==> src/rtl/morphologic_frame_uart_tx.sv <==
// Packs the binary pixel stream of the morphologic operator into bytes
// (first pixel of a byte in bit 7), prefixes every frame with a sync byte,
// queues the bytes in a small FIFO and shifts them out as 8N1 UART on tx.
module morphologic_frame_uart_tx #(
  parameter int         WIDTH        = 32,
  parameter int         HEIGHT       = 24,
  parameter int         CLKS_PER_BIT = 4,
  parameter int         FIFO_DEPTH   = 16,
  parameter logic [7:0] SYNC_BYTE    = 8'hA5
) (
  input  logic clk,
  input  logic rst,
  input  logic pixel_in,
  input  logic pixel_valid,
  input  logic frame_start,
  output logic pixel_ready,
  output logic tx,
  output logic busy
);

  localparam int TOTAL = WIDTH * HEIGHT;
  localparam int CNT_W = $clog2(TOTAL + 1);
  localparam int AW    = $clog2(FIFO_DEPTH);
  localparam int CLK_W = $clog2(CLKS_PER_BIT);

  localparam logic [CNT_W-1:0] LAST_CNT  = CNT_W'(TOTAL - 1);
  localparam logic [CNT_W-1:0] CNT_ONE   = CNT_W'(1);
  localparam logic [AW:0]      OCC_ONE   = (AW + 1)'(1);
  localparam logic [AW:0]      READY_MAX = (AW + 1)'(FIFO_DEPTH - 2);
  localparam logic [AW-1:0]    PTR_ONE   = AW'(1);
  localparam logic [CLK_W-1:0] BIT_LAST  = CLK_W'(CLKS_PER_BIT - 1);

  typedef enum logic {P_IDLE, P_PACK} p_state_t;
  typedef enum logic [1:0] {U_IDLE, U_START, U_DATA, U_STOP} u_state_t;

  p_state_t         p_state, p_nxt;
  u_state_t         u_state, u_nxt;

  logic             accept;
  logic             last_pix;
  logic [CNT_W-1:0] pix_cnt, pix_cnt_nxt;
  logic [2:0]       bit_cnt, bit_cnt_nxt;
  logic [7:0]       sh_byte, sh_byte_nxt;
  logic [7:0]       merged;
  logic             push;
  logic [7:0]       push_data;

  logic [7:0]       mem [FIFO_DEPTH];
  logic [AW-1:0]    wr_ptr, rd_ptr;
  logic [AW:0]      count, count_nxt;
  logic             pop;

  logic [CLK_W-1:0] clk_cnt;
  logic [2:0]       bit_idx;
  logic             bit_done;
  logic [7:0]       tx_byte;
  logic             tx_nxt;

  assign accept   = pixel_valid && pixel_ready;
  assign last_pix = (pix_cnt == LAST_CNT);
  assign pop      = (u_state == U_IDLE) && (count != '0);
  assign bit_done = (clk_cnt == BIT_LAST);
  assign busy     = (p_state != P_IDLE) || (count != '0) || (u_state != U_IDLE);

  // Packer state register and its frame/byte counters.
  always_ff @(posedge clk) begin
    if (rst) begin
      p_state <= P_IDLE;
      pix_cnt <= '0;
      bit_cnt <= '0;
    end else begin
      p_state <= p_nxt;
      pix_cnt <= pix_cnt_nxt;
      bit_cnt <= bit_cnt_nxt;
    end
  end

  // Partial byte being assembled; pure data, so it carries no reset.
  always_ff @(posedge clk) begin
    sh_byte <= sh_byte_nxt;
  end

  // Packer next state: a frame_start always (re)opens a frame, the last pixel closes it.
  always_comb begin
    p_nxt = p_state;
    if (accept) begin
      if (frame_start) begin
        p_nxt = P_PACK;
      end else if ((p_state == P_PACK) && last_pix) begin
        p_nxt = P_IDLE;
      end
    end
  end

  // Packer outputs: header push on frame_start, data push on a full or final byte.
  always_comb begin
    push        = 1'b0;
    push_data   = sh_byte;
    sh_byte_nxt = sh_byte;
    pix_cnt_nxt = pix_cnt;
    bit_cnt_nxt = bit_cnt;
    // A fresh byte starts from zero, which also pads a short final byte.
    merged      = (bit_cnt == 3'd0) ? 8'h00 : sh_byte;
    merged[3'd7 - bit_cnt] = pixel_in;
    if (accept) begin
      if (frame_start) begin
        // Any partial byte of an interrupted frame is dropped here.
        push        = 1'b1;
        push_data   = SYNC_BYTE;
        sh_byte_nxt = {pixel_in, 7'b0};
        pix_cnt_nxt = CNT_ONE;
        bit_cnt_nxt = 3'd1;
      end else if (p_state == P_PACK) begin
        sh_byte_nxt = merged;
        pix_cnt_nxt = pix_cnt + CNT_ONE;
        bit_cnt_nxt = bit_cnt + 3'd1;
        if ((bit_cnt == 3'd7) || last_pix) begin
          push      = 1'b1;
          push_data = merged;
        end
        if (last_pix) begin
          pix_cnt_nxt = '0;
          bit_cnt_nxt = 3'd0;
        end
      end
    end
  end

  // FIFO occupancy after this edge's push and pop.
  always_comb begin
    count_nxt = count;
    case ({push, pop})
      2'b10:   count_nxt = count + OCC_ONE;
      2'b01:   count_nxt = count - OCC_ONE;
      default: count_nxt = count;
    endcase
  end

  // FIFO pointers, occupancy and registered ready (at least two free slots).
  always_ff @(posedge clk) begin
    if (rst) begin
      wr_ptr      <= '0;
      rd_ptr      <= '0;
      count       <= '0;
      pixel_ready <= 1'b1;
    end else begin
      if (push) wr_ptr <= wr_ptr + PTR_ONE;
      if (pop)  rd_ptr <= rd_ptr + PTR_ONE;
      count       <= count_nxt;
      pixel_ready <= (count_nxt <= READY_MAX);
    end
  end

  // FIFO storage and the UART byte register loaded on pop.
  always_ff @(posedge clk) begin
    if (push) mem[wr_ptr] <= push_data;
    if (pop)  tx_byte     <= mem[rd_ptr];
  end

  // UART state register with bit-period and bit-index counters.
  always_ff @(posedge clk) begin
    if (rst) begin
      u_state <= U_IDLE;
      clk_cnt <= '0;
      bit_idx <= '0;
    end else begin
      u_state <= u_nxt;
      if ((u_state == U_IDLE) || bit_done) begin
        clk_cnt <= '0;
      end else begin
        clk_cnt <= clk_cnt + CLK_W'(1);
      end
      if (u_state == U_IDLE) begin
        bit_idx <= '0;
      end else if ((u_state == U_DATA) && bit_done) begin
        bit_idx <= bit_idx + 3'd1;
      end
    end
  end

  // UART next state: start, eight data bits, stop, then one idle cycle to pop.
  always_comb begin
    u_nxt = u_state;
    case (u_state)
      U_IDLE:  if (count != '0) u_nxt = U_START;
      U_START: if (bit_done) u_nxt = U_DATA;
      U_DATA:  if (bit_done && (bit_idx == 3'd7)) u_nxt = U_STOP;
      U_STOP:  if (bit_done) u_nxt = U_IDLE;
      default: u_nxt = U_IDLE;
    endcase
  end

  // UART line level for the current state, LSB first.
  always_comb begin
    tx_nxt = 1'b1;
    case (u_state)
      U_START: tx_nxt = 1'b0;
      U_DATA:  tx_nxt = tx_byte[bit_idx];
      default: tx_nxt = 1'b1;
    endcase
  end

  // Registered line driver; reset forces the line idle immediately.
  always_ff @(posedge clk) begin
    if (rst) begin
      tx <= 1'b1;
    end else begin
      tx <= tx_nxt;
    end
  end

endmodule

==> config.mk <==
export PLATFORM = asap7
export DESIGN_NAME = morphologic_frame_uart_tx
export DESIGN_NICKNAME = d
export VERILOG_FILES = /design/src/rtl/morphologic_frame_uart_tx.sv
export SDC_FILE = /design/constraint.sdc
export NUM_CORES = 1
export LEC_CHECK = 0
export ABC_AREA = 0
export BUFFER_PORTS_ARGS = -buffer_cell BUFx3_ASAP7_75t_R
export CORE_MARGIN = 1
export CORE_UTILIZATION = 55
export CORNER = TC
export CTS_BUF_LIST = BUFx8_ASAP7_75t_R
export CTS_CLUSTER_SIZE = 28
export DETAILED_ROUTE_END_ITERATION = 6
export PLACE_DENSITY = 0.73
export SLEW_MARGIN = 20
export SYNTH_ARGS = -nofsm -noshare
export SYNTH_HDL_FRONTEND = slang
export SYNTH_SLANG_ARGS = --single-unit
==> constraint.sdc <==
# times in ps, capacitances in fF
create_clock -name clk -period 533 [get_ports clk]
set_clock_uncertainty 5 [all_clocks]
set_input_delay 79.95 -clock clk [delete_from_list [all_inputs] [get_ports clk]]
set_output_delay 79.95 -clock clk [all_outputs]
set_load 1 [all_outputs]
==> asap7_excerpts/config.mk <==
# Some lines of asap7/config.mk
# The design's config.mk overrides what is set with ?=.
export DONT_USE_CELLS          = *x1p*_ASAP7* *xp*_ASAP7*
export DONT_USE_CELLS          += SDF* ICG*
export IO_PLACER_H             ?= M4
export IO_PLACER_V             ?= M5
export PLACE_DENSITY ?= 0.60
export MIN_ROUTING_LAYER       ?= M2
export MIN_CLK_ROUTING_LAYER   ?= M4
export MAX_ROUTING_LAYER       ?= M7
==> asap7_excerpts/tech.lef <==
# Some lines of asap7/lef/asap7_tech_1x_201209.lef
LAYER M2
  TYPE ROUTING ;
  DIRECTION HORIZONTAL ;
  WIDTH 0.018 ;
  PITCH 0.045 0.036 ;
END M2
LAYER M3
  TYPE ROUTING ;
  DIRECTION VERTICAL ;
  PITCH 0.036 ;
  WIDTH 0.018 ;
END M3
LAYER M4
  TYPE ROUTING ;
  DIRECTION HORIZONTAL ;
  PITCH 0.048 ;
  WIDTH 0.024 ;
END M4
LAYER M5
  TYPE ROUTING ;
  DIRECTION VERTICAL ;
  PITCH 0.048 ;
  WIDTH 0.024 ;
END M5
LAYER M6
  TYPE ROUTING ;
  DIRECTION HORIZONTAL ;
  PITCH 0.064 ;
  WIDTH 0.032 ;
END M6
LAYER M7
  TYPE ROUTING ;
  DIRECTION VERTICAL ;
  PITCH 0.064 ;
  WIDTH 0.032 ;
  TYPE ROUTING ;
  DIRECTION VERTICAL ;
END M7
# Some lines of asap7/lef/asap7sc7p5t_28_R_1x_220121a.lef
SITE asap7sc7p5t
  CLASS CORE ;
  SIZE 0.054 BY 0.270 ;
END asap7sc7p5t
==> asap7_excerpts/setRC.tcl <==
# Some lines of asap7/setRC.tcl
# kohm/um and fF/um, for estimates until the routed wires are extracted.
set_layer_rc -layer M2 -resistance 4.62311E-02 -capacitance 1.84542E-01
set_layer_rc -layer M3 -resistance 3.63251E-02 -capacitance 1.53955E-01
set_layer_rc -layer M4 -resistance 2.03083E-02 -capacitance 1.89434E-01
set_layer_rc -layer M5 -resistance 1.93005E-02 -capacitance 1.71593E-01
set_layer_rc -layer M6 -resistance 1.18619E-02 -capacitance 1.76146E-01
set_layer_rc -layer M7 -resistance 1.25311E-02 -capacitance 1.47030E-01
set_wire_rc -signal -resistance 3.23151E-02 -capacitance 1.73323E-01
set_wire_rc -clock -resistance 5.13971E-02 -capacitance 1.44549E-01
==> asap7_excerpts/cells.lib <==
/* Excerpt of the cell library that the flow read, with its values unchanged. Cells: for some kinds
   of gate, the type with the most instances after synthesis of run 1. Some cells of the worst setup
   path after layout of run 1 are included. Delay tables are given for some arcs of that path. Where
   several tables fit an arc's edges, the slowest sets its delay; tables that set no delay on this
   path are left out. The other tables are samples, cut to their first index points. All files have
   the units and conditions of the first. Everything else is left out. */
/* asap7/lib/NLDM/asap7sc7p5t_AO_RVT_TT_nldm_211120.lib.gz */
library (asap7sc7p5t_AO_RVT_TT_nldm_211120) {
  delay_model : table_lookup;
  capacitive_load_unit (1,ff);
  leakage_power_unit : "1pW";
  time_unit : "1ps";
  voltage_unit : "1V";
  input_threshold_pct_fall : 50;
  input_threshold_pct_rise : 50;
  nom_temperature : 25;
  nom_voltage : 0.7;
  output_threshold_pct_fall : 50;
  output_threshold_pct_rise : 50;
  slew_lower_threshold_pct_fall : 10;
  slew_lower_threshold_pct_rise : 10;
  slew_upper_threshold_pct_fall : 90;
  slew_upper_threshold_pct_rise : 90;
  operating_conditions (PVT_0P7V_25C) {
    process : 1;
    temperature : 25;
    voltage : 0.7;
  }
  power_lut_template (power_template_7x7_x1) {
    variable_1 : input_transition_time;
    variable_2 : total_output_net_capacitance;
  }
  cell (AO21x1_ASAP7_75t_R) {
    area : 0.08748;
    leakage_power () {
      value : 121.333;
    }
    pin (Y) {
      direction : output;
      function : "(A1 * A2) + (B)";
      internal_power () {
        related_pin : "B";
        when : "(!A1 * !A2)";
        rise_power (power_template_7x7_x1) {
          index_1 ("5, 10, 20");
          index_2 ("0.72, 1.44, 2.88");
          values ( \
            "0.101072, 0.105126, 0.108445", \
            "0.096912, 0.100737, 0.104178", \
            "0.092836, 0.0960597, 0.100402" \
          );
        }
      }
    }
    pin (A1) {
      direction : input;
      capacitance : 0.556025;
    }
    pin (A2) {
      direction : input;
      capacitance : 0.57002;
    }
    pin (B) {
      direction : input;
      capacitance : 0.570737;
    }
  }
}
/* asap7/lib/NLDM/asap7sc7p5t_INVBUF_RVT_TT_nldm_220122.lib.gz */
library (asap7sc7p5t_INVBUF_RVT_TT_nldm_211120) {
  cell (INVx1_ASAP7_75t_R) {
    area : 0.04374;
    leakage_power () {
      value : 51.1588;
    }
    pin (Y) {
      direction : output;
      function : "!A";
    }
    pin (A) {
      direction : input;
      capacitance : 0.619928;
    }
  }
}
/* asap7/lib/NLDM/asap7sc7p5t_OA_RVT_TT_nldm_211120.lib.gz */
library (asap7sc7p5t_OA_RVT_TT_nldm_211120) {
  lu_table_template (delay_template_7x7_x1) {
    variable_1 : input_net_transition;
    variable_2 : total_output_net_capacitance;
  }
  cell (OA22x2_ASAP7_75t_R) {
    area : 0.1458;
    pin (Y) {
      direction : output;
      function : "(A1 * B1) + (A1 * B2) + (A2 * B1) + (A2 * B2)";
      timing () {
        related_pin : "B1";
        timing_sense : positive_unate;
        timing_type : combinational;
        when : "(A1 * A2 * !B2)";
        cell_fall (delay_template_7x7_x1) {
          index_1 ("5, 10, 20, 40, 80, 160, 320");
          index_2 ("1.44, 2.88, 5.76, 11.52, 23.04, 46.08, 92.16");
          values ( \
            "26.0231, 29.5218, 35.2831, 45.4028, 64.4701, 102, 176.813", \
            "27.3442, 30.8742, 36.6383, 46.7593, 65.8323, 103.362, 178.177", \
            "29.9379, 33.4518, 39.2417, 49.3702, 68.4397, 105.976, 180.79", \
            "34.9139, 38.5259, 44.2176, 54.3665, 73.4219, 110.948, 185.767", \
            "42.6077, 46.3269, 52.2912, 62.5878, 81.7285, 119.268, 194.073", \
            "53.9896, 57.9571, 64.2301, 74.7388, 94.0397, 131.63, 206.394", \
            "70.1279, 74.555, 81.337, 92.2675, 111.746, 149.378, 224.376" \
          );
        }
      }
    }
    pin (A1) {
      direction : input;
      capacitance : 0.547235;
    }
    pin (A2) {
      direction : input;
      capacitance : 0.585863;
    }
    pin (B1) {
      direction : input;
      capacitance : 0.500152;
    }
    pin (B2) {
      direction : input;
      capacitance : 0.554659;
    }
  }
}
/* asap7/lib/NLDM/asap7sc7p5t_SEQ_RVT_TT_nldm_220123.lib */
library (asap7sc7p5t_SEQ_RVT_TT_nldm_220123) {
  power_lut_template (passive_power_template_7x1) {
    variable_1 : input_transition_time;
  }
  cell (DFFHQNx1_ASAP7_75t_R) {
    area : 0.2916;
    leakage_power () {
      value : 229.737;
    }
    pin (QN) {
      direction : output;
      function : "IQN";
    }
    pin (CLK) {
      direction : input;
      capacitance : 0.474736;
      internal_power () {
        when : "(!D * !QN)";
        fall_power (passive_power_template_7x1) {
          index_1 ("5, 10");
          values ( \
            "0.573837, 0.570405" \
          );
        }
      }
    }
    pin (D) {
      direction : input;
      capacitance : 0.558822;
    }
    ff (IQN,IQNN) {
      clocked_on : "CLK";
      next_state : "!D";
    }
  }
}
/* asap7/lib/NLDM/asap7sc7p5t_SIMPLE_RVT_TT_nldm_211120.lib.gz */
library (asap7sc7p5t_SIMPLE_RVT_TT_nldm_211120) {
  lu_table_template (delay_template_7x7_x1) {
    variable_1 : input_net_transition;
    variable_2 : total_output_net_capacitance;
  }
  cell (AND2x2_ASAP7_75t_R) {
    area : 0.08748;
    pin (Y) {
      direction : output;
      function : "(A * B)";
      timing () {
        related_pin : "B";
        timing_sense : positive_unate;
        timing_type : combinational;
        cell_fall (delay_template_7x7_x1) {
          index_1 ("5, 10, 20, 40, 80, 160, 320");
          index_2 ("1.44, 2.88, 5.76, 11.52, 23.04, 46.08, 92.16");
          values ( \
            "19.0076, 22.1021, 27.4, 37.0981, 55.9564, 93.4625, 168.359", \
            "20.6979, 23.8095, 29.1045, 38.8141, 57.6798, 95.1968, 170.106", \
            "24.3725, 27.4639, 32.7735, 42.4365, 61.305, 98.8263, 173.737", \
            "30.8326, 34.0313, 39.3245, 49.0644, 67.8802, 105.382, 180.273", \
            "39.9316, 43.3393, 48.9381, 58.8166, 77.7734, 115.191, 190.062", \
            "52.7046, 56.5145, 62.5248, 72.6568, 91.5942, 129.17, 203.843", \
            "70.514, 74.9035, 81.5415, 92.181, 111.274, 148.692, 223.792" \
          );
        }
      }
    }
    pin (A) {
      direction : input;
      capacitance : 0.483326;
    }
    pin (B) {
      direction : input;
      capacitance : 0.526322;
    }
  }
  cell (NAND2x1_ASAP7_75t_R) {
    area : 0.08748;
    leakage_power () {
      value : 91.2355;
    }
    pin (Y) {
      direction : output;
      function : "(!A) + (!B)";
    }
    pin (A) {
      direction : input;
      capacitance : 0.990183;
    }
    pin (B) {
      direction : input;
      capacitance : 0.990331;
    }
  }
}
# == Yosys cells after proc, flatten, opt, wreduce, memory -nomap -nowiden ==
# Memories as Yosys holds them, arrays and structs flattened. A register that Yosys moved wholly into a read port is not among the register bits.
# Cells that the tools add are included.
# word_totals
reg_bits,44
ram_bits,128
in_bits,5
out_inout_bits,3
wordCells,94
mem_count,1
# classes
addsub,9
order_cmp,4
n_eq_ne,13
mux,33
reduce_logical,21
# mem_list
memory,words,width,read_ports,rd_clocked_by_memory_dff,write_ports,line_no,text
mem,16,8,1,1,1,48,logic [7:0] mem [FIFO_DEPTH];
# op_table
operator,n
$mux W8,7
$mux W10,3
$add A10 B1 Y10 const B,1
$eq A10 B10 Y1 const B,1
$mux W1,10
$pmux W5 S2,1
$mux W3,3
$add A4 B1 Y4 const B,2
$bwmux W8,1
$eq A2 B2 Y1 const B,4
$lt A3 B4 Y1 const B,2
$mux W2,4
$pmux W2 S4,1
$add A3 B1 Y3 const B,2
$eq A3 B3 Y1 const B,2
$logic_and A1 B1 Y1,6
$reduce_bool A2 Y1,3
$add A5 B1 Y5 const B,1
$le A5 B4 Y1 const B,1
$reduce_bool A5 Y1,1
$sub A5 B1 Y5 const B,1
$eq A2 B1 Y1 const B,2
$logic_or A1 B1 Y1,4
$ne A2 B1 Y1 const B,2
other kinds (12),15

# == Longest topological paths before layout ==
# Gate-level depths: netlist of run 1.
# depth
word_depth,10
mapped_depth,11
ltp_nobuf,10

# == Worst setup path before layout of run 1 ==
# Ideal clock, no wire load.
# synth_timing
path_kind,register to register
start,reg pix_cnt[0]
end,reg pixel_ready
setup_time_ps,5.9
t_arrival_ps,398.9
required_ps,522.1
slack_ps,123.3
stages_incl_launch_ff,12
n_path_buf,1
synth_period_minus_slack_ps,409.7
path_cell_list,DFFHQNx1 > OR4x1 > OR4x1 > BUFx3 > AO21x2 > AND2x2 > FAx1 > INVx1 > OR3x1 > AO31x2 > AO221x1 > OA22x2
# synth_between
elab_chain_len,9
elab_cells_between_ends,10
classes_between,1 x order compare; 3 x eq/ne; 5 x mux; 1 x reduce/logical
# synth_lines
element,line_no,text
"start, declared",41,"logic [CNT_W-1:0] pix_cnt, pix_cnt_nxt;"
"start signal, assigned",73,pix_cnt <= pix_cnt_nxt;
$eq A10 B10 Y1 (*),60,assign last_pix = (pix_cnt == LAST_CNT);
$logic_or A1 B1 Y1 (*),117,if ((bit_cnt == 3'd7) || last_pix) begin
$mux W1 (*),117,
$mux W1 (*),113,end else if (p_state == P_PACK) begin
$mux W1 (*),106,if (frame_start) begin
$mux W1 (*),105,if (accept) begin
$eq A2 B1 Y1 / $eq A2 B2 Y1 (equally long branches),132,"case ({push, pop})"
$pmux W5 S2 (*),132,
$le A5 B4 Y1 (*),150,pixel_ready <= (count_nxt <= READY_MAX);
"end signal, assigned",150,
"end, declared",16,"output logic pixel_ready,"
# Mark *: on every way between the ends. The rest lies on a longest branch, timed or not.
# A chain may end at the register's enable or synchronous reset.

# == Final worst setup path of run 1 ==
# Ends and elaborated chain as after synthesis.

# == The excerpt's cells in the synthesized netlist of run 1 ==
# synth_cell_usage
cell,n,total_area_um2
DFFHQNx1,180,52.488
INVx1,115,5.030
AO21x1,112,9.798
NAND2x1,106,9.273
AND2x2,71,6.211
OA22x2,4,0.583
other types (31),449,45.490
all cells,1037,128.873

# == Worst setup path after layout of run 1, arc by arc ==
# Loads are pin plus wire capacitance. Wire resistance can move a delay away from a plain table lookup.
# layout_launch
path_kind,register to register
launch_clock_arrival_ps,64.9
# layout_path_arcs
cell,pins,edges,input_wire_delay_ps,input_transition_ps,load_cap_fF,cell_delay_ps
DFFHQNx1,CLK to QN,rise to fall,0.0,20.6,4.08,69.1
OR4x1,A to Y,fall to fall,0.3,44.3,1.99,48.0
OR4x1,D to Y,fall to fall,0.2,23.7,6.16,63.0
AO21x2,A2 to Y,fall to fall,0.6,52.2,13.09,57.3
AND2x2,B to Y,fall to fall,1.9,53.9,2.73,36.8
FAx1,CI to CON,fall to rise,0.2,16.9,2.76,38.5
INVx1,A to Y,rise to fall,0.1,68.1,2.28,27.0
OR3x1,A to Y,fall to fall,0.1,31.4,1.28,35.5
AO31x2,A2 to Y,fall to fall,0.1,17.0,1.86,23.1
AO221x1,C to Y,fall to fall,0.1,11.4,0.68,30.7
OA22x2,B1 to Y,fall to fall,0.1,11.8,0.66,25.9
# layout_capture
t_arrival_ps,523.8
required_ps,587.5
slack_ps,63.7

==> results, run 1 <==
- The flow ran to the end, and the final reports show no timing, DRC or antenna violations.
- The number of warnings printed during yosys synthesis is 1.
- The share of total power consumed by net switching is a little under a third.
- The worst setup path category is flop to flop.
- The finished layout holds 1135 standard cells, fillers aside.
- The end of the worst hold path is p_state$_SDFFE_PP0P_.
- The largest voltage drop on the vdd net is 0.003361 V.
- The first global-routing pass estimated 3716 um of wire.
- The startpoint class of the critical path is a flop.
- The H-tree was split into 4 levels.
- The region available for standard cell placement spans about 230 um^2.
- In this run the post-CTS setup repair buffer count came out at 0.
- Input and output buffers added on the ports amount to 7.
- The buffer cell driving the clock tree root is BUFx8.
- In this run the remaining antenna-violating nets after routing total 0.
- In this run the power density over the cells is between 9000 and 10000 nW/um^2.
- The type of the tightest min-delay check is input port to flop.
- The final critical-path setup slack is around 64 ps.
- The instance area after placement is 129.2 um^2.
- The routed length on M2 is about 1000 um.
- In this run the count of I/O pins placed on the die edge is 8.
- The worst-case headroom to the max-slew limit is a little over two fifths.
- The worst path uses between 80% and 90% of the clock period.
- The fmax is ~2100 MHz.
- The number of clock sinks seen by CTS is 180.
- Setup repair after global routing left no endpoint under its margin.
- The cell internal power dissipation is ~840 uW.
- The worst slack at placement is approximately 72 ps.
- After detailed routing, the number of remaining DRC violations is 0.
- The final-report max-slew violation count was 0.
- The routed design uses roughly 1100 um of M3 wire.
- The die area is 299.5 um^2.
- Sequential cells account for between 40 and 50% of the total power.
- 0 antenna diodes ended up in the layout.
- After routing the design area is between 100 and 150 um^2.
- Combinational logic is responsible for a little over a third of the overall power.
- The per-cell routed wire length is a little over 2 um.
- In this run, post-CTS hold repair placed 0 buffers.
- Summed over all layers, the routed wires come to about 2400 um.
- The M4 wire length is ~170 um.
- The worst hold path was traced through 2 stages.
- The height of the die is between 15 and 20 um.
- Summed over all nets, the switching power comes to between 300 and 400 uW.
- The tool flagged a number of max-cap violations equal to 0.
- The number of gates resized after CTS is 0.
- The synthesis-to-finish area growth is 3.631%.
- Clock-pin slew was measured on the worst setup and hold paths at 21 ps.
- The clock period minus final worst setup slack is 469.3 ps.
- The count of TritonRoute iterations in the first routing pass is 4.
- The DRC violation total after the first TritonRoute iteration is roughly 160.
- The net count of the mapped netlist is ~1000.
- At the worst endpoint, the arrival time is between 500 and 600 ps.
- In this run the critical register-to-register path is launched from pix_cnt[0]$_SDFFE_PP0P_.
- For this design the static power due to leakage is around 120 nW.
- Leaving out fill and tap cells, the most frequent cells in the layout are DFFHQNx1, INVx1, AO21x1.
- The total negative setup slack is 0 ps.
- The number of buffers on the longest clock path is 2.
- The clock tree from TritonCTS is built.
- The worst reg2reg path endpoint is pixel_ready$_SDFF_PP1_.
- Entering global routing, the biggest net connects a little under 50 pins.
- The total number of placement rows is 56.
- The number of global-route vias before repair is about 7500.
- In this run the worst path has a maximum fanout of 16.
- The global route total overflow is 0.
- The count of final hold-check violations is 0.
- In this run, distinct cell masters in the synthesized netlist total 37.
- The floorplan step set the die width to 17.31 um.
- For this configuration, the core starts out at a cell density of 55.97%.
- Once placement completed, the tool counted placed cells totaling roughly 1100.
- The via density per instance is 7.508.
- The weighted congestion at the end of routability-driven global placement is around 0.56.
- STA classifies the critical path endpoint as a flop.
- Data on the critical path is required at its endpoint by approximately 590 ps.
- The number of cells traversed by the worst register-to-register path is 10.
- The sequential share of the synthesized area is about 40%.
- At the pin with the least slew margin, the transition time is roughly 180 ps.
- The final-stage net count is roughly 1000.
- The total routing usage reported by global routing is about a tenth.
- The most frequent standard cell in the layout excluding fill and tap cells is DFFHQNx1.
- Fill cells in the final layout number approximately 1200.
- The post-synthesis area per instance is about 0.12 um^2.
- The sum of net half-perimeters after detailed placement is roughly 1600 um.
- At the later pin of the worst-skew pair, clock insertion delay measures roughly 65 ps.
- The share of cells above drive strength 1 is between 20% and 30%.
- The number of clock buffers added by TritonCTS is 17.
- In this run, synthesis produced a sequential element count of 180.
- Synthesis produced a netlist whose cell count is just over 1000.
- The post-synthesis cell area is between 100 and 150 um^2.
- The startpoint of the tightest hold check path is rst.
- The clock network is responsible for between 20% and 30% of the overall power.
- The setup violation total in the final timing report is 0.
- The routed via count is roughly 8500.
- The worst register-to-register path has a setup slack of around 64 ps.
[final cells by class]
cell class | instances | area [um^2] | area share, %
multi-input cells | 676 | 66.40 | 49.72
inverters | 115 | 5.030 | 3.766
flip-flops and latches | 180 | 52.52 | 39.32
clock buffers | 21 | 3.674 | 2.751
repair buffers | 21 | 1.954 | 1.463
well taps | 112 | 3.266 | 2.445
clock inverters | 10 | 0.7144 | 0.5349
[cells by family after synthesis]
logic type      Yosys count  synth area share [%]
buf+inv                 181                 7.750
xor+xnor                 14                 1.742
flops                   180                 40.73
fa+ha+maj                 1                0.1584
simple gates            380                 26.62
compound gates          281                 23.00
[worst max path at each step]
stage                                 start                endpoint  slack, ps  cells after the start
detailed placement  pix_cnt[0]$_SDFFE_PP0P_  pixel_ready$_SDFF_PP1_         72                     10
floorplan           pix_cnt[0]$_SDFFE_PP0P_  pixel_ready$_SDFF_PP1_        123                     11
global placement    pix_cnt[0]$_SDFFE_PP0P_  pixel_ready$_SDFF_PP1_         80                     10
finish              pix_cnt[0]$_SDFFE_PP0P_  pixel_ready$_SDFF_PP1_         64                     10
CTS                 pix_cnt[0]$_SDFFE_PP0P_  pixel_ready$_SDFF_PP1_         65                     10
global route        pix_cnt[0]$_SDFFE_PP0P_  pixel_ready$_SDFF_PP1_         49                     10
[stage by stage]
step / hold WS (ps) / util, % / power (mW)
2_1_floorplan: 51.41 / - / 0.9140
3_3_place_gp: 53.22 / 56.10 / 0.9583
3_5_place_dp: 54.12 / 56.10 / 0.9611
4_1_cts: 30.49 / 58.00 / 1.231
5_1_grt: 29.73 / 58.00 / 1.265
6_report: 32.52 / 58.00 / 1.230
[power groups by stage]
stage,clock network (mW),registers (mW),logic (mW)
3_3_place_gp,0,0.533,0.425
5_1_grt,0.294,0.521,0.449
6_report,0.281,0.518,0.431
4_1_cts,0.283,0.519,0.429
2_1_floorplan,0,0.515,0.399
3_5_place_dp,0,0.533,0.428
[sequential cells by signal (all words and copies together), names as in the netlist]
register     count
wr_ptr           4
bit_cnt          3
tx_byte          8
bit_idx          3
pixel_ready      1
clk_cnt          2
tx               1
p_state          1
mem            128
pix_cnt         10
rd_ptr           4
u_state          2
count            5
sh_byte          8
[layer usage]
| metal | vias to the layer above | part of all wire, % | global-route usage [%] |
|---|---|---|---|
| M1 | 3423 | - | - |
| M2 | 4711 | 43 | 24.05 |
| M3 | 355 | 49 | 19.03 |
| M4 | 33 | 7.1 | 1.738 |
| M5 | 0 | 1.2 | 1.691 |
| M6 | 0 | 0 | 0 |
| M7 | - | 0 | 0 |
[cell usage after synthesis]
| master | n | area share [%] |
|---|---|---|
| AO32x1 | 2 | 0.18 |
| XOR2x2 | 5 | 0.62 |
| OR5x1 | 4 | 0.36 |
| AOI211x1 | 1 | 0.14 |
| AO211x2 | 1 | 0.18 |
| AO21x1 | 112 | 7.6 |
| OA21x2 | 53 | 4.2 |
| AO221x1 | 3 | 0.34 |
| OAI22x1 | 7 | 0.79 |
| AOI221x1 | 1 | 0.16 |
| OR3x2 | 4 | 0.32 |
| OR4x1 | 7 | 0.55 |
| OR2x2 | 14 | 0.95 |
| AOI21x1 | 9 | 0.81 |
| BUFx3 | 10 | 0.68 |
| AND3x2 | 1 | 0.079 |
| OAI21x1 | 10 | 0.91 |
| OA211x2 | 69 | 6.2 |
| FAx1 | 1 | 0.16 |
| AND4x1 | 5 | 0.40 |
| NAND2x1 | 106 | 7.2 |
| AOI22x1 | 4 | 0.45 |
| INVx1 | 115 | 3.9 |
| NOR2x1 | 58 | 3.9 |
| AO31x2 | 1 | 0.18 |
| AND2x2 | 71 | 4.8 |
| BUFx2 | 56 | 3.2 |
| AND5x1 | 2 | 0.18 |
| OR3x1 | 64 | 4.3 |
| NOR2x2 | 4 | 0.45 |
| AO22x1 | 2 | 0.20 |
| AND5x2 | 2 | 0.45 |
| OA22x2 | 4 | 0.45 |
| AO21x2 | 2 | 0.16 |
| DFFHQNx1 | 180 | 41 |
| AND3x1 | 38 | 2.6 |
| XNOR2x2 | 9 | 1.1 |
[worst max-delay path: stages (launching register included)]
cell and delay (ps):
DFFHQNx1 69, OR4x1 48, OR4x1 63, AO21x2 57, AND2x2 37, FAx1 38, INVx1 27, OR3x1 36
AO31x2 23, AO221x1 31, OA22x2 26
(Power assumes the default switching activity.)
==> run 2, diff against run 1 <==
Settings changed: PLACE_DENSITY 0.73 to 0.71.
==> run 2 against run 1 <==
Via count decreased by 0.97%. Worst setup slack got worse by 2.1 ps. Maximum frequency decreased by 0.45%. Clock-buffer cell count decreased by 4. Clock power decreased by 5%. Combinational power about the same. Sequential power decreased by 1%. Sequential share of layout area increased by 0.11 points. Global-route usage about the same. Design area decreased by 0.28%. Critical endpoint unchanged. Largest cell class unchanged.
==> results, run 2 (synthesized netlist as in run 1, its figures left out) <==
- The clock tree from TritonCTS is built.
- The final-report max-slew violation count is 0.
- The run finished with clean final reports.
- Setup repair after global routing left no endpoint under its margin.
- Counting every sink on the clock net gives 180.
- Summing all multi-input logic gate instances after layout gives between 60 and 70 um^2.
- The routed length on M2 is approximately 1000 um.
- Across the run, the number of max-cap violations was 0.
- The height of the die is 17.31 um.
- The count of buffers added by post-CTS timing repair for setup is 0.
- The worst reg2reg path endpoint is pixel_ready$_SDFF_PP1_.
- After routing, the total negative slack on setup checks comes to 0 ps.
- The register ranked first by flip-flop count is mem.
- The total overflow left after global routing is 0.
- For this design the top-level I/O count stands at 8.
- The fraction of the cycle the final worst path needs is between 80% and 90%.
- The largest registers in the layout are mem: 128 flops, pix_cnt: 10 flops.
- For the pin with the worst max-slew slack, the measured transition is approximately 170 ps.
- In the layout the commonest cells are DFFHQNx1, INVx1, AO21x1.
- The clock-pin slew reported for the worst setup and hold paths after clock tree synthesis is 20 ps.
- The number of gates resized after CTS is 0.
- For this configuration, the core starts out at a cell density of a little under three fifths.
- The weighted congestion at the end of routability-driven global placement is between 0.5 and 0.6.
- The cell with the largest stage delay on the worst path is DFFHQNx1.
- The setup violation total in the final timing report is 0.
- The register with the most flip-flops in the layout has approximately 130 of them.
- After clock tree synthesis, the flow added hold-fix buffers numbering 0.
- From left edge to right edge, the die measures approximately 17 um.
- Counting cells, the worst reg-to-reg path comes to 10.
- Entering global routing, the biggest net connects 66 pins.
- The worst setup slack for register-to-register paths is ~62 ps.
- The M4 wire length is about 150 um.
- The worst setup path endpoint is pixel_ready$_SDFF_PP1_.
- The routed layout has between 8000 and 9000 vias.
- The total number of placement rows is between 50 and 60.
- The final-stage net count is between 1000 and 1500.
- The first global-routing pass estimated roughly 3700 um of wire.
- For this design the ratio of total power to cell area is 9058 nW/um^2.
- From synthesis to final layout, the design area changed by 3.337%.
- The die covers about 300 um^2.
- The count of TritonRoute iterations in the first routing pass is 4.
- The later-pin clock latency in the skew report is between 60 and 70 ps.
- Dividing the detail-routed wire length by the instance count gives ~2 um.
- The number of buffers on the longest clock path is 2.
- The most numerous cell type found on the critical path is OR4x1.
- The count of inserted antenna diode cells is 0.
- For this run, the share of the core covered by cells in the final layout is 57.84%.
- The critical path's largest stage delay is approximately 69 ps.
- The required time of the critical path is approximately 590 ps.
- The data arrival time of the critical path is roughly 530 ps.
- The via density per instance is between 7 and 8.
- The floorplan step defined a core boundary enclosing approximately 230 um^2.
- The design draws 1.206 mW.
- The number of nets with antenna violations after detailed routing is 0.
- The startpoint class of the critical path is a flop.
- The most frequent standard cell in the layout excluding fill and tap cells is DFFHQNx1.
- The number of global-route vias before repair is between 7000 and 8000.
- Fill cells in the final layout number ~1200.
- Headroom to the max-slew limit came out at a little under half.
- Of all nets on the critical path, the largest fanout is 16.
- The DRC violation total after the first TritonRoute iteration is roughly 170.
- In the detailed route, the total length drawn on M3 is 1160 um.
- The buffer cell driving the clock tree root is BUFx8.
- The H-tree depth is 4.
- The final critical-path setup slack is about 62 ps.
- The share of cells above drive strength 1 is 28.24%.
- The count of unresolved DRC violations after routing is 0.
- For the finished layout, the period the worst path requires is ~470 ps.
- Summed over all cells, the static leakage comes to 122.9 nW.
- The count of buffers added on input and output ports is 7.
- The origin of the worst setup path is pix_cnt[0]$_SDFFE_PP0P_.
- The worst setup path category is flop to flop.
- The fmax is 2121 MHz.
- The count of final hold-check violations came to 0.
- The final worst hold slack is 30.56 ps.
- The sum of net half-perimeters after detailed placement is 1512 um.
- Global routing used a little under a tenth of the available tracks across all layers.
- The path class of the tightest hold or removal check is input port to flop.
- The nature of the critical path endpoint is a flop.
- The final layout contains routed wiring with a total length of 2330 um.
- The number of clock buffers added by TritonCTS is 17.
- The signal on the critical path passes through OR4x1, OR4x1, AO21x2, AND2x2, FAx1, INVx1, OR3x1, AO31x2, AO221x1, OA22x2.
- Prior to clock tree synthesis, the placed netlist has a worst setup slack of about 70 ps.
- The largest voltage drop on the vdd net is 0.003444 V.
- Registers take 52.52 um^2.
- In this run the critical register-to-register path is launched from pix_cnt[0]$_SDFFE_PP0P_.
## run 2: cell types whose count changed in the layout (fill, tap and decap cells not counted), sizes merged
cell     change
BUF          -7
INV          +3
CKINVDC      +1
## run 2: area by class of cell
class	count	share of cell area, %
multi-input combinational	676	49.86
sequential	180	39.44
clock buffer	17	2.233
inverter	115	3.777
clock inverter	14	0.9744
tap	112	2.452
timing repair buffer	18	1.270
## run 2: how the worst min path moves through the flow
stage	to	start	depth (start not counted)
2_1_floorplan	sh_byte[3]$_SDFFCE_PP0P_	sh_byte[3]$_SDFFCE_PP0P_	1
3_3_place_gp	sh_byte[3]$_SDFFCE_PP0P_	sh_byte[3]$_SDFFCE_PP0P_	1
3_5_place_dp	sh_byte[3]$_SDFFCE_PP0P_	sh_byte[3]$_SDFFCE_PP0P_	1
4_1_cts	p_state$_SDFFE_PP0P_	rst	2
5_1_grt	p_state$_SDFFE_PP0P_	rst	2
6_report	p_state$_SDFFE_PP0P_	rst	2
## run 2: metal layers
metal	part of all wire [%]	track usage, %
M2	43	23.52
M3	50	19.16
M4	6.4	2.167
M5	0.94	1.530
M6	0	0
M7	0	0
## run 2: power breakdown
part,switching (mW),internal [mW]
clock network,0.147,0.119
logic,0.202,0.226
registers,0.0398,0.473
## run 2: worst max-delay path: cells and delay by family, from the launching register on
kind,cells,cell delay (ps)
and+or+nand+nor,4,184
AOI/OAI and AO/OA,4,139
DFF,1,69
adders and majority gates,1,38
buffers and inverters,1,27
## run 2: through the flow
| step | instance area [um^2] | instances |
|---|---|---|
| after floorplan | 128.9 | 1037 |
| after CTS | 133.2 | 1132 |
| after global routing | 133.2 | 1132 |
| final | 133.2 | 1132 |
| after detailed placement | 128.9 | 1101 |
| after global placement | 128.9 | 1101 |
==> run 3, diff against run 2 <==
Settings changed: GPL_TIMING_DRIVEN set to 0.
==> run 3 against run 2 <==
Die area stayed put. Sequential share of layout area is 1.5 points lower. Worst setup slack better by 23 ps. First-iteration DRC count is 54% higher. Register-to-register slack better by 23 ps. Worst hold slack better by 13 ps. Non-clock buffer count is 53 higher. Design area is 3.8% higher. Largest cell class unchanged. Clock-buffer cell count stayed put.
==> results, run 3 (synthesized netlist as in run 1, its figures left out) <==
- STA classifies the critical path endpoint as a flop.
- Leaving out fill and tap cells, the most frequent cell in the layout is DFFHQNx1.
- Setup repair after global routing left no endpoint under its margin.
- The maximum number of pins on one net before global-route repair is 19.
- The count of final hold-check violations is 0.
- The standard cell core area is 230.2 um^2.
- The die covers 299.5 um^2.
- The library cells used most frequently in the layout, excluding fill and tap cells, are DFFHQNx1, INVx1, AO21x1.
- VDD sags by at most slightly above 0.003 V.
- 8 I/O pins were placed.
- The first routing iteration left 268 violations.
- The number of gates resized after CTS is 0.
- The number of global-route vias before repair was roughly 8000.
- The power density relative to cell area is roughly 9000 nW/um^2.
- The number of placed instances with taps included is about 1200.
- In this run the tightest slew margin relative to its limit is a little under two thirds.
- For this run, the number of standard cells in the final layout without fillers is 1186.
- Static timing analysis puts the maximum clock frequency at approximately 2200 MHz.
- At the worst endpoint, the arrival time is slightly above 500 ps.
- The floorplan step set the die height to roughly 17 um.
- The flow ran to the end, and the final reports show no timing, DRC or antenna violations.
- Fill cells in the final layout number approximately 1200.
- The count of unresolved DRC violations after routing is 0.
- Of all nets on the critical path, the largest fanout is 7.
- From synthesis to final layout, the design area changed by 7.308%.
- The setup violation total in the final timing report is 0.
- The count of nets left with antenna violations once routing finished came out at 0.
- Global routing consumed, over all layers together, 11.40% of the routing resources.
- For this run the aggregate overflow at the end of global routing stands at 0.
- After detailed routing, the number of vias per cell comes to about 7.7.
- The final-report max-slew violation count is 0.
- The H-tree depth is 4.
- The clock period minus final worst setup slack is around 450 ps.
- In this run, post-CTS hold repair placed 0 buffers.
- Of the available clock period, the critical path in the final layout requires between 80% and 90%.
- The initial core utilization is a little under three fifths.
- The routed via count is 9177.
- TritonCTS created 17 clock buffers.
- Max-cap violations in this run came to 0.
- The die extent in x is 17.31 um.
- For this design the static power due to leakage is ~130 nW.
- The register ranked first by flip-flop count is mem.
- The number of setup buffers added after CTS is 0.
- The path class of the tightest hold or removal check is input port to flop.
- The routed design uses 1307 um of M3 wire.
- The congestion estimate from routability-driven global placement came to approximately 0.6.
- The count of inserted antenna diode cells is 0.
- Dividing the detail-routed wire length by the instance count gives ~2.4 um.
- STA puts the critical path data required time at just under 600 ps.
- The later pin in the worst-skew pair is clocked with a latency of around 67 ps.
- The worst setup path category is flop to flop.
- Before antenna repair, the detailed router went through 4 iterations.
- The number of clock sinks seen by CTS is 180.
- The largest registers in the layout are mem: 128 flops, pix_cnt: 10 flops.
- The startpoint class of the critical path is a flop.
- In this run the tool buffered the top-level ports with 5 buffer cells.
- The net count of the finished layout is ~1100.
- The routed length on M2 is approximately 1200 um.
- The clock tree from TritonCTS is built.
- After routing, the total negative slack on setup checks comes to 0 ps.
- Counting along the longest clock path gives a buffer depth of 2.
- For the pin with the worst max-slew slack, the measured transition is ~120 ps.
- Clock-pin slew was measured on the worst setup and hold paths at between 20 and 25 ps.
- In this run the core area contains 56 standard-cell rows.
- The sum of net half-perimeters after detailed placement is slightly below 2000 um.
- The final wirelength is 2849 um.
- The routed design uses 330 um of M4 wire.
- The tree is rooted in a BUFx8.
- The register with the most flip-flops in the layout has roughly 130 of them.
- The first global-routing pass estimated 4280 um of wire.
- The post-route netlist has between 30% and 40% of its cells at a drive strength greater than 1.
run 3: changes by cell type in the layout (fill, tap and decap cells not counted):
cell	previous run	this run
INVx8	0	2
DFFHQNx3	1	0
INVx3	3	0
INVx1	117	115
DFFHQNx1	179	180
INVx4	1	4
BUFx3	16	15
BUFx2	0	56
INVx6	0	2
BUFx6f	2	0
CKINVDCx5p33	1	3
INVx5	4	2
CKINVDCx6p67	0	2
INVx2	3	0
run 3: cell type report:
type	count	area [um^2]	area share [%]
buffer	66	4.957	3.585
clock buffer	17	2.974	2.151
clock inverter	15	2.741	1.982
inverter	115	5.030	3.637
multi-input combinational	676	66.40	48.01
sequential	180	52.49	37.95
tap	112	3.266	2.362
timing repair buffer	5	0.4374	0.3163
run 3: final timing paths:
kind / cells past startpoint / from / endpoint / slack, ps
hold reg to reg: 1 / sh_byte[3]$_SDFFCE_PP0P_ / sh_byte[3]$_SDFFCE_PP0P_ / 54
setup / recovery: 11 / pix_cnt[0]$_SDFFE_PP0P_ / pixel_ready$_SDFF_PP1_ / 85
setup reg to reg: 11 / pix_cnt[0]$_SDFFE_PP0P_ / pixel_ready$_SDFF_PP1_ / 85
hold / removal: 2 / pixel_in / sh_byte[7]$_DFFE_PP_ / 43
run 3: worst max-delay path, cell delays in order (launching register included):
cell and delay (ps):
DFFHQNx1 71, OR4x1 49, OR4x1 40, BUFx3 26, AO21x2 36, AND2x2 30
FAx1 42, INVx1 30, OR3x1 36, AO31x2 23, AO221x1 30, OA22x2 26
run 3: per-stage QoR:
step | total power [mW] | utilization [%] | hold WS, ps | setup slack (ps) | area [um^2]
3_5_place_dp | 0.9832 | 57.58 | 53.45 | 92.49 | 132.6
6_report | 1.275 | 60.06 | 43.27 | 84.99 | 138.3
3_3_place_gp | 0.9820 | 57.58 | 53.34 | 92.89 | 132.6
4_1_cts | 1.269 | 60.06 | 40.91 | 88.80 | 138.3
5_1_grt | 1.305 | 60.06 | 40.59 | 75.55 | 138.3
2_1_floorplan | 0.9140 | - | 51.41 | 123.3 | 128.9
run 3: routing by layer:
layer,track usage [%],part of all wire (%),vias to the layer above
M1,-,-,3524
M2,29.73,41,5041
M3,21.47,46,563
M4,2.634,12,47
M5,1.946,1.2,2
M6,0,0,0
M7,0,0,-
run 3: where the power goes:
group,switching (mW),internal [mW]
Sequential,0.0314,0.471
Clock,0.173,0.128
Combinational,0.234,0.238
Total,0.438,0.837
